==> src/rtl/instruction_fetch.sv <==
// Fetch stage: holds the PC, issues one instruction-memory request at a time, and
// buffers up to two fetched words for decode. A redirect flushes the buffer and the PC.
module instruction_fetch #(
    parameter int BUS_DATA_WIDTH = 64,
    parameter int BUS_INST_WIDTH = 32,
    parameter logic [BUS_DATA_WIDTH-1:0] RESET_PC = '0
) (
    input  logic                      clk,
    input  logic                      reset,
    output logic                      imem_req,
    output logic [BUS_DATA_WIDTH-1:0] imem_addr,
    input  logic                      imem_gnt,
    input  logic                      imem_rvalid,
    input  logic [BUS_INST_WIDTH-1:0] imem_rdata,
    input  logic                      id_ready,
    input  logic                      redirect_en,
    input  logic [BUS_DATA_WIDTH-1:0] redirect_pc,
    output logic [BUS_INST_WIDTH-1:0] inst,
    output logic [BUS_DATA_WIDTH-1:0] IF_PCplus4_out,
    output logic                      if_valid
);

    localparam logic [BUS_INST_WIDTH-1:0] NOP     = BUS_INST_WIDTH'(32'h0100_0000);
    localparam logic [BUS_DATA_WIDTH-1:0] PC_STEP = BUS_DATA_WIDTH'(4);

    typedef enum logic [1:0] {
        RUN,
        WAIT,
        DRAIN
    } fetch_state_t;

    fetch_state_t              state;
    fetch_state_t              state_next;
    logic [BUS_DATA_WIDTH-1:0] pc;
    logic [BUS_DATA_WIDTH-1:0] fetch_pcp4;
    logic [1:0]                count;
    logic [BUS_INST_WIDTH-1:0] word_q [2];
    logic [BUS_DATA_WIDTH-1:0] pcp4_q [2];
    logic                      handshake;
    logic                      push;
    logic                      pop;

    assign imem_addr = pc;

    always_comb begin
        state_next = state;
        push       = 1'b0;
        imem_req   = (state == RUN) && (count < 2'd2) && !reset;
        handshake  = imem_req && imem_gnt;
        pop        = id_ready && (count != 2'd0) && !redirect_en;
        case (state)
            RUN: begin
                // A grant taken in the same cycle as a redirect is already stale.
                if (handshake) begin
                    state_next = redirect_en ? DRAIN : WAIT;
                end
            end
            WAIT: begin
                if (imem_rvalid) begin
                    state_next = RUN;
                    push       = !redirect_en;
                end else if (redirect_en) begin
                    state_next = DRAIN;
                end
            end
            DRAIN: begin
                if (imem_rvalid) begin
                    state_next = RUN;
                end
            end
            default: state_next = RUN;
        endcase
    end

    always_ff @(posedge clk) begin
        if (reset) begin
            state      <= RUN;
            pc         <= RESET_PC;
            count      <= 2'd0;
            fetch_pcp4 <= '0;
        end else begin
            state <= state_next;
            if (redirect_en) begin
                pc <= redirect_pc;
            end else if (handshake) begin
                pc <= pc + PC_STEP;
            end
            if (handshake) begin
                fetch_pcp4 <= pc + PC_STEP;
            end
            if (redirect_en) begin
                count <= 2'd0;
            end else if (push && !pop) begin
                count <= count + 2'd1;
            end else if (pop && !push) begin
                count <= count - 2'd1;
            end
        end
    end

    // Shift-style FIFO: slot 0 is always the head, so a pop moves slot 1 forward
    // and a push lands in the first slot left free after that shift.
    always_ff @(posedge clk) begin
        if (pop) begin
            word_q[0] <= word_q[1];
            pcp4_q[0] <= pcp4_q[1];
        end
        if (push) begin
            if ((count == 2'd0) || ((count == 2'd1) && pop)) begin
                word_q[0] <= imem_rdata;
                pcp4_q[0] <= fetch_pcp4;
            end else begin
                word_q[1] <= imem_rdata;
                pcp4_q[1] <= fetch_pcp4;
            end
        end
    end

    assign if_valid       = (count != 2'd0);
    assign inst           = if_valid ? word_q[0] : NOP;
    assign IF_PCplus4_out = if_valid ? pcp4_q[0] : '0;

endmodule
==> config.mk <==
export PLATFORM = ihp-sg13g2
export DESIGN_NAME = instruction_fetch
export DESIGN_NICKNAME = d
export VERILOG_FILES = /design/src/rtl/instruction_fetch.sv
export SDC_FILE = /design/constraint.sdc
export NUM_CORES = 1
export LEC_CHECK = 0
export BUFFER_PORTS_ARGS = -buffer_cell sg13g2_buf_2
export CAP_MARGIN = 15
export CORE_ASPECT_RATIO = 0.8
export CORE_MARGIN = 24
export CORE_UTILIZATION = 57
export CTS_CLUSTER_DIAMETER = 50
export DETAILED_ROUTE_END_ITERATION = 12
export GPL_ROUTABILITY_DRIVEN = 0
export PLACE_DENSITY = 0.78
export SLEW_MARGIN = 5
export SYNTH_ARGS = -nofsm -noshare
export SYNTH_HDL_FRONTEND = slang
export SYNTH_SLANG_ARGS = --single-unit
==> constraint.sdc <==
create_clock -name clk -period 1.75 [get_ports clk]
set_input_delay 0.175 -clock clk [delete_from_list [all_inputs] [get_ports clk]]
set_output_delay 0.175 -clock clk [all_outputs]
set_load 0.02 [all_outputs]
## After elaboration in Yosys (flattened, before gate mapping)

Memory sizes are Yosys's and may differ from the RTL's.
Cells that the tools add are included.

- Memories kept: 2
- Output and inout bits: 162
- Register bits: 132
- RAM bits: 192

Memory list:

| name | depth | width | read ports | clocked after memory_dff | wr ports | RTL line | RTL |
|---|---|---|---|---|---|---|---|
| pcp4_q | 2 | 64 | 2 | 0 | 2 | 38 | `logic [BUS_DATA_WIDTH-1:0] pcp4_q [2];` |
| word_q | 2 | 32 | 2 | 0 | 2 | 37 | `logic [BUS_INST_WIDTH-1:0] word_q [2];` |

- Bitwise logic cells: 2
- Reductions and logical operators: 20
- Mux-type cells: 24
- Magnitude comparators: 1
- Equal/unequal tests: 6
- Add/subtract/negate cells: 3

Operator list:

| operator | number |
|---|---|
| $mux 64 | 4 |
| $add 64x3->64 const B | 1 |
| $mux 32 | 2 |
| $mux 2 | 7 |
| $mux 1 | 10 |
| $logic_and 1x1->1 | 8 |
| $pmux 2 s3 | 1 |
| $reduce_bool 2->1 | 3 |
| $eq 2x1->1 const B | 2 |
| $logic_not 1->1 | 4 |
| $logic_not 2->1 | 2 |
| $ne 2x2->1 const B | 2 |
| $ne 3x3->1 const B | 1 |
| $reduce_and 3->1 | 1 |
| $add 2x1->2 const B | 1 |
| $eq 2x2->1 const B | 1 |
| $lt 2x2->1 const B | 1 |
| $or 1x1->1 | 2 |
| $reduce_or 2->1 | 1 |
| $sub 2x1->2 const B | 1 |
| $logic_or 1x1->1 | 1 |

## Longest topological paths before layout

Gate-level depths: netlist of the first run.

- Word-level depth: 9
- Depth in mapped cells: 11
- Mapped depth without buffers: 5

## Worst setup path before layout of the first run

No wires, ideal clock.

- Path type: reg2reg
- Start point: register pc[7] (netlist: imem_addr[7])
- End point: register pc[63] (netlist: imem_addr[63])
- Path slack: 258 ps
- Path buffers: 5
- Cell stages (with the launch flop): 11
- Arrival: 1371 ps
- Required time: 1630 ps
- Period minus slack after synthesis: 1492 ps
- Library setup time: 120 ps
- Path through: dfrbpq_1 -> buf_4 -> nand4_1 -> buf_4 -> or3_1 -> buf_2 -> nor4_2 -> buf_2 -> buf_8 -> a21o_1 -> and4_1

- Word-level cells in the longest chain between the ends: 3

RTL lines:

| item | RTL line | RTL |
|---|---|---|
| start: declaration | 34 | `logic [BUS_DATA_WIDTH-1:0] pc;` |
| start signal: assignment | 84 | `pc <= redirect_pc;` |
| start signal: assignment | 86 | `pc <= pc + PC_STEP;` |
| $add 64x3->64 | 86 |  |
| $mux 64 | 85 | `end else if (handshake) begin` |
| $mux 64 | 83 | `if (redirect_en) begin` |

No other way between the ends. The select of a mux whose other input is x is not followed.
A chain may end at the register's enable or synchronous reset.

## Final worst setup path of the first run

- Start point: register pc[23] (netlist: imem_addr[23])
- End point: register pc[33] (netlist: imem_addr[33])

The elaborated chain is that of the path after synthesis.

==> metrics.yaml, run 1 <==
run_status:
  outcome: "complete, no violations"
worst_setup_path:
  crit_type: "reg -> reg"
  start_kind: "register"
  critical_path_end_type: "register"
  worstPathRequired_ns: 1.95
  rr_startpoint: "imem_addr[23]$_SDFFE_PP0P_"
  path_common_cell: "buf_1"
  r2r_setup_slack_ns: 0.05
  crit_path_top_delay_cell: "dfrbpq_1"
  timing.critical_path.cells: "and4_1 > nand4_1 > buf_2 > buf_4 > buf_1 > buf_1 > nor4_1 > xnor2_1 > a21oi_1"
  cp.buffers_inverters: 4
  crit_fanout: 8
  setup.worst_path.start: "imem_addr[23]$_SDFFE_PP0P_"
  critPathArrivalTime_ns: 1.89
  cp_top_family: "simple AND/OR/NAND/NOR gates"
  critPathMaxStageDelay_ns: 0.27
  crit-reg2reg-capture: "imem_addr[33]$_SDFFE_PP0P_"
  crit_end: "imem_addr[33]$_SDFFE_PP0P_"
  ff2ff_path_depth: 9
  logic_depth_of_the_worst_setup_path_including_buffers: 9
floorplan:
  chipHeight_um: 258
  tapCellCount: 0
  core_region_area_mm2: 0.0546
  floorplan.rows: 55
  fp.dieArea_mm2: 0.0804
  die-width_um: 311
  io-pin-count: 264
  initial_utilization_pct: 57.8
yosys:
  syn-mean-instance-area_um2: 16.4
  syn-instance-count: 1929
  synth_warnings: 1
  synth.area.top_cells: "dfrbpq_1, a21oi_1, mux2_1"
  flip_flop_and_latch_count_after_synthesis: 324
  dominant_cell_by_count_in_the_synthesized_netlist: "dfrbpq_1"
  synth_flop_cell: "dfrbpq_1"
  synth-seq-area-share_pct: 50.3
  netlist.area_leader.share_pct: 50.3
  count_of_cell_types_in_the_netlist: 32
  area_of_the_mapped_netlist_mm2: 0.0315
  yosysTopAreaCell: "dfrbpq_1"
  synth_commonest_cells: "dfrbpq_1, a21oi_1, o21ai_1"
timing:
  worst_slew_margin_rel_pct: 83.9
  finalHoldWorstSlack_ns: 0.0266
  finalMaxSlewViolations: 0
  post-route-period-util_pct: 96.9
  rsz0062_at_grt: "true"
  fmaxAchievable_mhz: 590
  finalClockSkew_ns: 0.0123
  final-hold-violation-count: 0
  clock_period_minus_final_worst_setup_slack_ns: 1.70
  fanout_violations: 0
  worst_slew_pin_slew_ns: 0.405
  setup_viol: 0
clocking:
  clk_pin_slew_worst_paths_ns: 0.03
  cts_buffers: 58
  tritoncts: "built"
  htreeDepth: 3
  clockRootBuffer: "buf_8"
  cts_max_path_buffers: 3
  clk-insertion-delay-late_ns: 0.33
  tritoncts_num_sinks: 324
placement:
  buffers_added_on_ports: 263
  dp.final_hpwl_mm: 57.0
  dpl.cell_count: 2553
flow_run:
  cap_violations: 0
hold_path:
  hold_class: "in -> reg"
layout:
  area.growth.synth_to_final_pct: 27.2
  finalNonFillerCells: 2678
  drive_gt1_share_pct: 15.4
  antenna_cells_inserted: 0
  finish.net_count: 2754
  fillers: 2395
power_and_ir_drop:
  power.ir.vdd_worst_mv: 20.2
  leakagePower_uw: 1.18
  power_per_cell_area_mw_per_mm2: 500
global_route:
  largest_net_degree_at_the_start_of_global_routing: 9
  via_count_of_the_first_global_routing_pass: 16100
  first_pass_grt_wire_length_mm: 110
  grt_overflow: 0
  initial_antenna_violation_count: 0
  gr-usage-all-layers_pct: 11.4
detailed_routing:
  post_drt_via_cell_ratio: 5.89
  metal3_wirelength_mm: 34.5
  metal4WireLength_mm: 2.74
  detail_route.wirelength_mm: 72.3
  route.detailed.wl_per_inst_um: 27.0
  first_drt_pass_iteration_count: 5
  detail_route.wirelength.metal2_mm: 35.0
  drc: 0
  drt.antenna.violating_nets: 0
  drt-initial-drc-count: 976
  via_count: 15800
power by group:
| part | internal (uW) | switching [uW] |
|---|---|---|
| sequential | 10700 | 250 |
| combinational | 515 | 700 |
| clock | 5460 | 2480 |
per-stage QoR:
stage | worst slack [ns] | instance area, um^2 | util [%] | power, uW | TNS (ns)
finish | 0.0541 | 40100 | 73.5 | 20100 | 0
global route | -0.0237 | 40100 | 73.5 | 20500 | -0.0303
CTS | 0.000898 | 40000 | 73.2 | 20100 | 0
detailed placement | -0.0357 | 36400 | 66.6 | 12100 | -0.0445
global placement | 0.0738 | 36400 | 66.6 | 12100 | 0
floorplan | 0.258 | 33900 | - | 11700 | 0
registers in the layout (all words and copies together) (netlist names):
signal,cells
pcp4_q,128
fetch_pcp4,64
imem_addr,64
word_q,64
count,2
state,2
worst min path at each step:
stage,to,startpoint,cells after the start
after floorplan,word_q[0][0]$_DFFE_PP_,imem_rdata[0],2
after global placement,pcp4_q[0][48]$_DFFE_PP_,fetch_pcp4[48]$_SDFFE_PP0P_,2
after detailed placement,pcp4_q[0][10]$_DFFE_PP_,fetch_pcp4[10]$_SDFFE_PP0P_,2
after CTS,word_q[0][8]$_DFFE_PP_,imem_rdata[8],3
after global routing,word_q[0][8]$_DFFE_PP_,imem_rdata[8],3
final,word_q[0][8]$_DFFE_PP_,imem_rdata[8],3
placed cells by master, fill, tap and decap left out, types with 2 or more instances in the layout:
cell type      instances
dfrbpq_1             321
inv_1                 31
mux2_1                98
and4_1                34
a221oi_1               4
nor4_1                60
xnor2_1               51
nor4_2                 8
nand2b_1              15
buf_8                 18
or2_1                 13
dlygate4sd3_1         29
nor2_1                80
a22oi_1                3
buf_16                59
or4_1                  2
inv_2                  4
nor3_2                 2
and3_1                 9
nand2_1              162
a21oi_1              201
buf_1                242
inv_4                  7
xor2_1                12
nor2b_1              102
and3_2                 2
nand4_1               36
nand3_1               47
tiehi                324
o21ai_1              188
and2_1               111
buf_4                  9
buf_2                298
dfrbpq_2               3
nor3_1                88
cells by family after synthesis:
| family | share of synthesized area (%) |
|---|---|
| AND/OR/NAND/NOR | 22.5 |
| AO/OA/AOI/OAI | 11.5 |
| flip-flops | 50.3 |
| buffers and inverters | 7.10 |
| multiplexers | 5.64 |
| XOR/XNOR | 2.90 |
| other | 0.0230 |
worst reg2reg max path: stages (launching register included):
cell and delay (ns):
dfrbpq_1 0.27, and4_1 0.22, nand4_1 0.16, buf_2 0.15
buf_4 0.09, buf_1 0.15, buf_1 0.10, nor4_1 0.19
xnor2_1 0.14, a21oi_1 0.09
timing repair:
| item | CTS | global route |
|---|---|---|
| cloned | 0 | 0 |
| hold endpoints to repair | 29 | 0 |
| hold buffers | 29 | 0 |
| pin swaps | 2 | 5 |
| setup buffers | 2 | 8 |
| setup endpoints to repair | 66 | 106 |
| gates resized for setup | 5 | 19 |
area by class of cell:
type,instances,area [um^2],area share [%]
clock buffer,72,2980,7.43
timing repair buffer,583,5180,12.9
sequential,324,15900,39.6
multi-input combinational,1333,13500,33.5
clock inverter,14,122,0.303
tie,324,2350,5.86
inverter,28,152,0.380
per-layer routing:
metal   part of all wire [%]  track usage (%)
Metal5                  0.13                0
Metal2                    48             26.7
Metal4                   3.8            0.243
Metal3                    48             19.6
Note: power is estimated with default switching activity, not from simulation.
==> run 2: changes to the inputs <==
CORE_UTILIZATION = 52   (was 57)
PLACE_DENSITY = 0.75   (was 0.78)
clock period = 1.5 ns   (was 1.75 ns; I/O delays follow)
==> metrics.yaml, run 2 (synthesized netlist as in run 1, its figures left out) <==
run_status:
  outcome: "finished with violations"
  violations: "negative setup slack"
floorplan:
  tapCellCount: 0
  core_region_area_mm2: 0.0593
  io-pin-count: 264
  floorplan.rows: 57
  chipHeight_um: 268
  initial_utilization_pct: 53.2
  die-width_um: 323
  fp.dieArea_mm2: 0.0868
clocking:
  clk-insertion-delay-late_ns: 0.33
  cts_buffers: 56
  htreeDepth: 3
  clockRootBuffer: "buf_8"
  clk_pin_slew_worst_paths_ns: 0.03
  cts_max_path_buffers: 3
  tritoncts_num_sinks: 324
  tritoncts: "built"
layout:
  leading_cell_type_in_the_layout_fill_and_taps_excluded: "tiehi"
  antenna_cells_inserted: 0
  largest_register_ff_count: 128
  stdcell_area_mm2: 0.0417
  finish.net_count: 2835
  fillers: 2721
  register_area_mm2: 0.0159
  highest_count_cells_in_the_layout_ignoring_fill_and_taps: "tiehi, dfrbpq_1, buf_2, buf_1, a21oi_1"
  top_register: "pcp4_q"
  drive_gt1_share_pct: 18.3
  multi_input_area_mm2: 0.0139
  core_util_final_pct: 70.3
  area.growth.synth_to_final_pct: 32.1
timing:
  fanout_violations: 0
  final_layout_setup_total_negative_slack_ns: -0.00600
  fmaxAchievable_mhz: 665
  finalClockSkew_ns: 0.0122
  final-hold-violation-count: 0
  finalWorstSetupSlack_ns: -0.00377
  clock_period_minus_final_worst_setup_slack_ns: 1.50
  finalMaxSlewViolations: 0
  finalHoldWorstSlack_ns: 0.0249
  post-route-period-util_pct: 100
  setup_viol: 2
  worst_slew_margin_rel_pct: 89.3
  worst_slew_pin_slew_ns: 0.269
  rsz0062_at_grt: "true"
global_route:
  largest_net_degree_at_the_start_of_global_routing: 9
  gr-usage-all-layers_pct: 10.9
  grt_overflow: 0
  first_pass_grt_wire_length_mm: 112
  via_count_of_the_first_global_routing_pass: 16300
  initial_antenna_violation_count: 0
hold_path:
  hold_class: "in -> reg"
  timing.hold.worst_path_depth: 3
power_and_ir_drop:
  leakagePower_uw: 1.39
  power_per_cell_area_mw_per_mm2: 543
  power.ir.vdd_worst_mv: 14.4
detailed_routing:
  drt-initial-drc-count: 1012
  detail_route.wirelength.metal2_mm: 35.7
  detail_route.wirelength_mm: 75.3
  metal3_wirelength_mm: 36.7
  drt.antenna.violating_nets: 0
  top_layer: "Metal5"
  metal4WireLength_mm: 2.71
  first_drt_pass_iteration_count: 4
  route.detailed.wl_per_inst_um: 27.3
  drc: 0
  via_count: 15900
  post_drt_via_cell_ratio: 5.78
worst_setup_path:
  ff2ff_path_depth: 8
  worstPathRequired_ns: 1.70
  crit_type: "reg -> reg"
  start_kind: "register"
  critical_path_end_type: "register"
  crit_fanout: 8
  critPathArrivalTime_ns: 1.71
placement:
  buffers_added_on_ports: 263
  dp.final_hpwl_mm: 59.1
  placed_cell_area_mm2: 0.0371
flow_run:
  cap_violations: 0
[run 2: cell types whose count changed in the layout (fill, tap and decap cells not counted), moves of 13 or more]
| cell | previous run | this run |
|---|---|---|
| buf_4 | 9 | 27 |
| buf_8 | 18 | 47 |
| dlygate4sd3_1 | 29 | 52 |
| nor3_1 | 88 | 75 |
| nor3_2 | 2 | 15 |
| nor4_1 | 60 | 36 |
| nor4_2 | 8 | 32 |
[run 2: worst max-delay path, cell delays in order, from the launching register on]
cell	delay, ns
dfrbpq_2	0.19
nand4_1	0.18
or3_2	0.29
buf_4	0.12
buf_4	0.10
buf_4	0.11
nor4_1	0.19
xnor2_1	0.13
a21oi_1	0.08
[run 2: per-stage QoR]
| step | power [uW] | setup slack, ns | cells |
|---|---|---|---|
| final | 22600 | -0.00377 | 2756 |
| after global routing | 23200 | -0.0760 | 2756 |
| after CTS | 22600 | 0.00132 | 2738 |
| after detailed placement | 14200 | -0.0826 | 2603 |
| after global placement | 14100 | -0.0619 | 2601 |
| after floorplan | 13600 | 0.00815 | 2252 |
[run 2: layout make-up]
class | count | share of cell area, %
clock buffer | 65 | 6.34
clock inverter | 16 | 0.231
inverter | 28 | 0.366
multi-input combinational | 1333 | 33.3
sequential | 324 | 38.1
tie | 324 | 5.64
timing repair buffer | 666 | 16.0
[run 2: final timing paths]
path | slack [ns] | startpoint | endpoint
max reg2reg | -0.004 | imem_addr[9]$_SDFFE_PP0P_ | fetch_pcp4[32]$_SDFFE_PP0P_
min | 0.02 | redirect_pc[39] | imem_addr[39]$_SDFFE_PP0P_
max | -0.004 | imem_addr[9]$_SDFFE_PP0P_ | fetch_pcp4[32]$_SDFFE_PP0P_
min reg2reg | 0.30 | fetch_pcp4[13]$_SDFFE_PP0P_ | pcp4_q[0][13]$_DFFE_PP_
[run 2: timing repair]
item,CTS,global route
pin swaps,4,42
setup buffers,3,18
hold buffers,51,1
resized for setup,18,99
endpoints found under the hold margin,58,1
endpoints found under the setup margin,102,169
[run 2: report_power, final]
part           internal (uW)  switching (uW)
Sequential             12400             254
Clock                   5630            2740
Combinational            681             888
Total                  18700            3880
[run 2: routing by layer]
metal | vias to the layer above | GRT usage [%]
Metal1 | 8182 | -
Metal2 | 7301 | 23.9
Metal3 | 443 | 19.5
Metal4 | 12 | 0.310
Metal5 | - | 0.0674
==> run 3: changes to the inputs <==
--- a/config.mk
+++ b/config.mk
@@ -6,9 +6,10 @@
 export NUM_CORES = 1
 export LEC_CHECK = 0
+export ABC_AREA = 1
 export BUFFER_PORTS_ARGS = -buffer_cell sg13g2_buf_2
 export CAP_MARGIN = 15
 export CORE_ASPECT_RATIO = 0.8
 export CORE_MARGIN = 24
-export CORE_UTILIZATION = 52
+export CORE_UTILIZATION = 51
 export CTS_CLUSTER_DIAMETER = 50
 export DETAILED_ROUTE_END_ITERATION = 12
==> constraint.sdc (replaced) <==
create_clock -name clk -period 1.5 [get_ports clk]
set_input_delay 0.075 -clock clk [delete_from_list [all_inputs] [get_ports clk]]
set_output_delay 0.075 -clock clk [all_outputs]
set_load 0.02 [all_outputs]
==> metrics.yaml, run 3 <==
worst_setup_path:
  crit_fanout: 5
  critical_path_end_type: "register"
  crit_type: "reg -> reg"
  cp.buffers_inverters: 4
  worstPathRequired_ns: 1.69
  critPathArrivalTime_ns: 2.62
  logic_depth_of_the_worst_setup_path_including_buffers: 20
  start_kind: "register"
  path_common_cell: "nor3_2"
  crit_path_top_delay_cell: "dfrbpq_2"
  ff2ff_path_depth: 20
  cp_top_family: "simple AND/OR/NAND/NOR gates"
  critPathMaxStageDelay_ns: 0.18
  timing.critical_path.cells: "nand2_2 > nor3_2 > nand4_1 > nor3_2 > nand4_1 > nor3_2 > nand4_1 > nor3_2 > buf_8 > buf_1 > inv_2 > nor2b_2 > nand2_2 > nor3_2 > buf_2 > nand2_2 > nor2_2 > a21oi_2 > nand3b_1 > o21ai_1"
placement:
  buffers_added_on_ports: 263
  placed_cell_area_mm2: 0.0348
  dpl.cell_count: 2478
  dp.final_hpwl_mm: 53.2
  dpl_worst_slack_ns: -0.952
power_and_ir_drop:
  power_per_cell_area_mw_per_mm2: 598
  p_int_uw: 19300
  logic_gate_share_of_total_power_pct: 8.4
  leakagePower_uw: 1.23
  share_seq_of_total_power_pct: 57.2
  power.ir.vdd_worst_mv: 6.17
  power.clock.fraction_pct: 34.3
  p_switching_uw: 4140
  power_switching_share_pct: 17.6
yosys:
  syn-mean-instance-area_um2: 16.7
  compound_gate_portion_of_the_synthesized_area_pct: 13.7
  synth.area.top_cells: "dfrbpq_1, a21oi_1, mux2_1"
  synth_flop_cell: "dfrbpq_1"
  synthMuxAreaShare_pct: 6.10
  area_of_the_mapped_netlist_mm2: 0.0283
  synth_xor_area_share_pct: 0.462
  flip_flop_and_latch_count_after_synthesis: 324
  synth_commonest_cells: "dfrbpq_1, inv_1, a21oi_1"
  post_synth_and_or_nand_nor_area_fraction_pct: 16.6
  count_of_cell_types_in_the_netlist: 24
  syn-instance-count: 1693
  synth-seq-area-share_pct: 56.2
  synth_comb_area_leader: "simple AND/OR/NAND/NOR gates"
  yosysTopAreaCell: "dfrbpq_1"
  synth_warnings: 1
  netlist.area_leader.share_pct: 56.2
  dominant_cell_by_count_in_the_synthesized_netlist: "dfrbpq_1"
clocking:
  cts_buffers: 55
  clk-insertion-delay-late_ns: 0.33
  cts_max_path_buffers: 3
  tritoncts_num_sinks: 324
  tritoncts: "built"
  clk_pin_slew_worst_paths_ns: 0.03
  htreeDepth: 3
  clockRootBuffer: "buf_8"
timing:
  clock_period_minus_final_worst_setup_slack_ns: 2.43
  fanout_violations: 0
  post-route-period-util_pct: 162
  finalWorstSetupSlack_ns: -0.932
  final-hold-violation-count: 0
  finalClockSkew_ns: 0.0129
  setup_viol: 92
  rsz0062_at_grt: "true"
  finalMaxSlewViolations: 0
  fmaxAchievable_mhz: 411
  worst_slew_margin_rel_pct: 87.4
  worst_slew_pin_slew_ns: 0.315
layout:
  top_register: "pcp4_q"
  stdcell_area_mm2: 0.0393
  finish.net_count: 2727
  highest_count_cells_in_the_layout_ignoring_fill_and_taps: "tiehi, buf_2, dfrbpq_1, buf_1, inv_1"
  leading_cell_type_in_the_layout_fill_and_taps_excluded: "tiehi"
  drive_gt1_share_pct: 21.2
  largest_register_ff_count: 128
  antenna_cells_inserted: 0
  finalNonFillerCells: 2644
  area.growth.synth_to_final_pct: 39.0
global_route:
  gr-usage-all-layers_pct: 11.0
  via_count_of_the_first_global_routing_pass: 14800
  grt_overflow: 0
  initial_antenna_violation_count: 0
  first_pass_grt_wire_length_mm: 105
  largest_net_degree_at_the_start_of_global_routing: 9
detailed_routing:
  route.detailed.wl_per_inst_um: 26.3
  drc: 0
  drt-initial-drc-count: 800
  drt.antenna.violating_nets: 0
  detail_route.wirelength.metal2_mm: 38.2
  metal4WireLength_mm: 2.86
  via_count: 14500
  first_drt_pass_iteration_count: 5
  metal3_wirelength_mm: 28.3
  detail_route.wirelength_mm: 69.4
  post_drt_via_cell_ratio: 5.50
floorplan:
  fp.dieArea_mm2: 0.0805
  core_region_area_mm2: 0.0547
  initial_utilization_pct: 51.7
  tapCellCount: 0
  floorplan.rows: 55
  chipHeight_um: 259
  die-width_um: 311
  io-pin-count: 264
hold_path:
  hold_class: "in -> reg"
  timing.hold.worst_path_depth: 3
run_status:
  outcome: "finished with violations"
  violations: "negative setup slack"
flow_run:
  cap_violations: 0
## run 3: cell count changes in the layout (fill, tap and decap cells not counted), sizes merged, moves of 62 or more
| cell | change |
|---|---|
| nor4 | -62 |
| nor2 | +77 |
| and2 | -109 |
| nor2b | -98 |
| and3 | +84 |
| inv | +181 |
## run 3: worst paths after layout
path,startpoint,endpoint,slack (ns)
max,imem_addr[3]$_SDFFE_PP0P_,imem_addr[41]$_SDFFE_PP0P_,-0.93
min,redirect_pc[15],imem_addr[15]$_SDFFE_PP0P_,0.03
max reg2reg,imem_addr[3]$_SDFFE_PP0P_,imem_addr[41]$_SDFFE_PP0P_,-0.93
min reg2reg,pcp4_q[0][127]$_DFFE_PP_,pcp4_q[0][127]$_DFFE_PP_,0.30
## run 3: cell families (layout without fill, tap and decap cells)
family | Yosys count | count (layout)
compound gates | 413 | 413
xor+xnor | 9 | 9
buf+inv | 323 | 951
flops | 324 | 324
mux | 95 | 95
other cells | 1 | 324
simple gates | 528 | 528
## run 3: tightest hold or removal path: stages
cell and delay, ns:
buf_2 0.06, a22oi_1 0.10, a21oi_1 0.08
## run 3: cell type report
cell class / count / area [um^2]
multi-input cells: 1045 / 10900
fillers: 2498 / 15400
repair buffers: 665 / 6340
clock buffers: 61 / 2510
inverters: 210 / 1180
clock inverters: 15 / 107
tie cells: 324 / 2350
flip-flops and latches: 324 / 15900
## run 3: power groups by stage
stage	logic [uW]	clock network [uW]	registers, uW
2_1_floorplan	1050	0	13500
3_3_place_gp	1730	0	13500
3_5_place_dp	1780	0	13500
4_1_cts	1920	8120	13400
5_1_grt	2220	8430	13500
6_report	1980	8060	13400
## run 3: through the flow
stage / utilization, % / hold WS, ns / setup TNS (ns) / power [uW]
global route: 71.8 / 0.00257 / -80.90 / 24100
CTS: 71.0 / 0.00808 / -59.17 / 23500
detailed placement: 63.6 / 0.281 / -68.47 / 15300
finish: 71.8 / 0.0338 / -64.84 / 23500
global placement: 63.6 / 0.277 / -56.90 / 15200
floorplan: - / 0.205 / -55.40 / 14600
## run 3: per-layer routing
metal,global-route usage (%),up-vias,share of wire [%]
Metal5,0,-,0.055
Metal4,0.420,6,4.1
Metal3,16.1,392,41
Metal2,29.0,6656,55
Metal1,-,7481,-
## run 3: timing repair
action	4_1_cts	5_1_grt
endpoints found under the setup margin	207	271
pin swaps	23	35
setup buffers	27	26
resized for setup	73	98
cloned	0	0
hold endpoints to repair	92	0
hold buffers	59	0
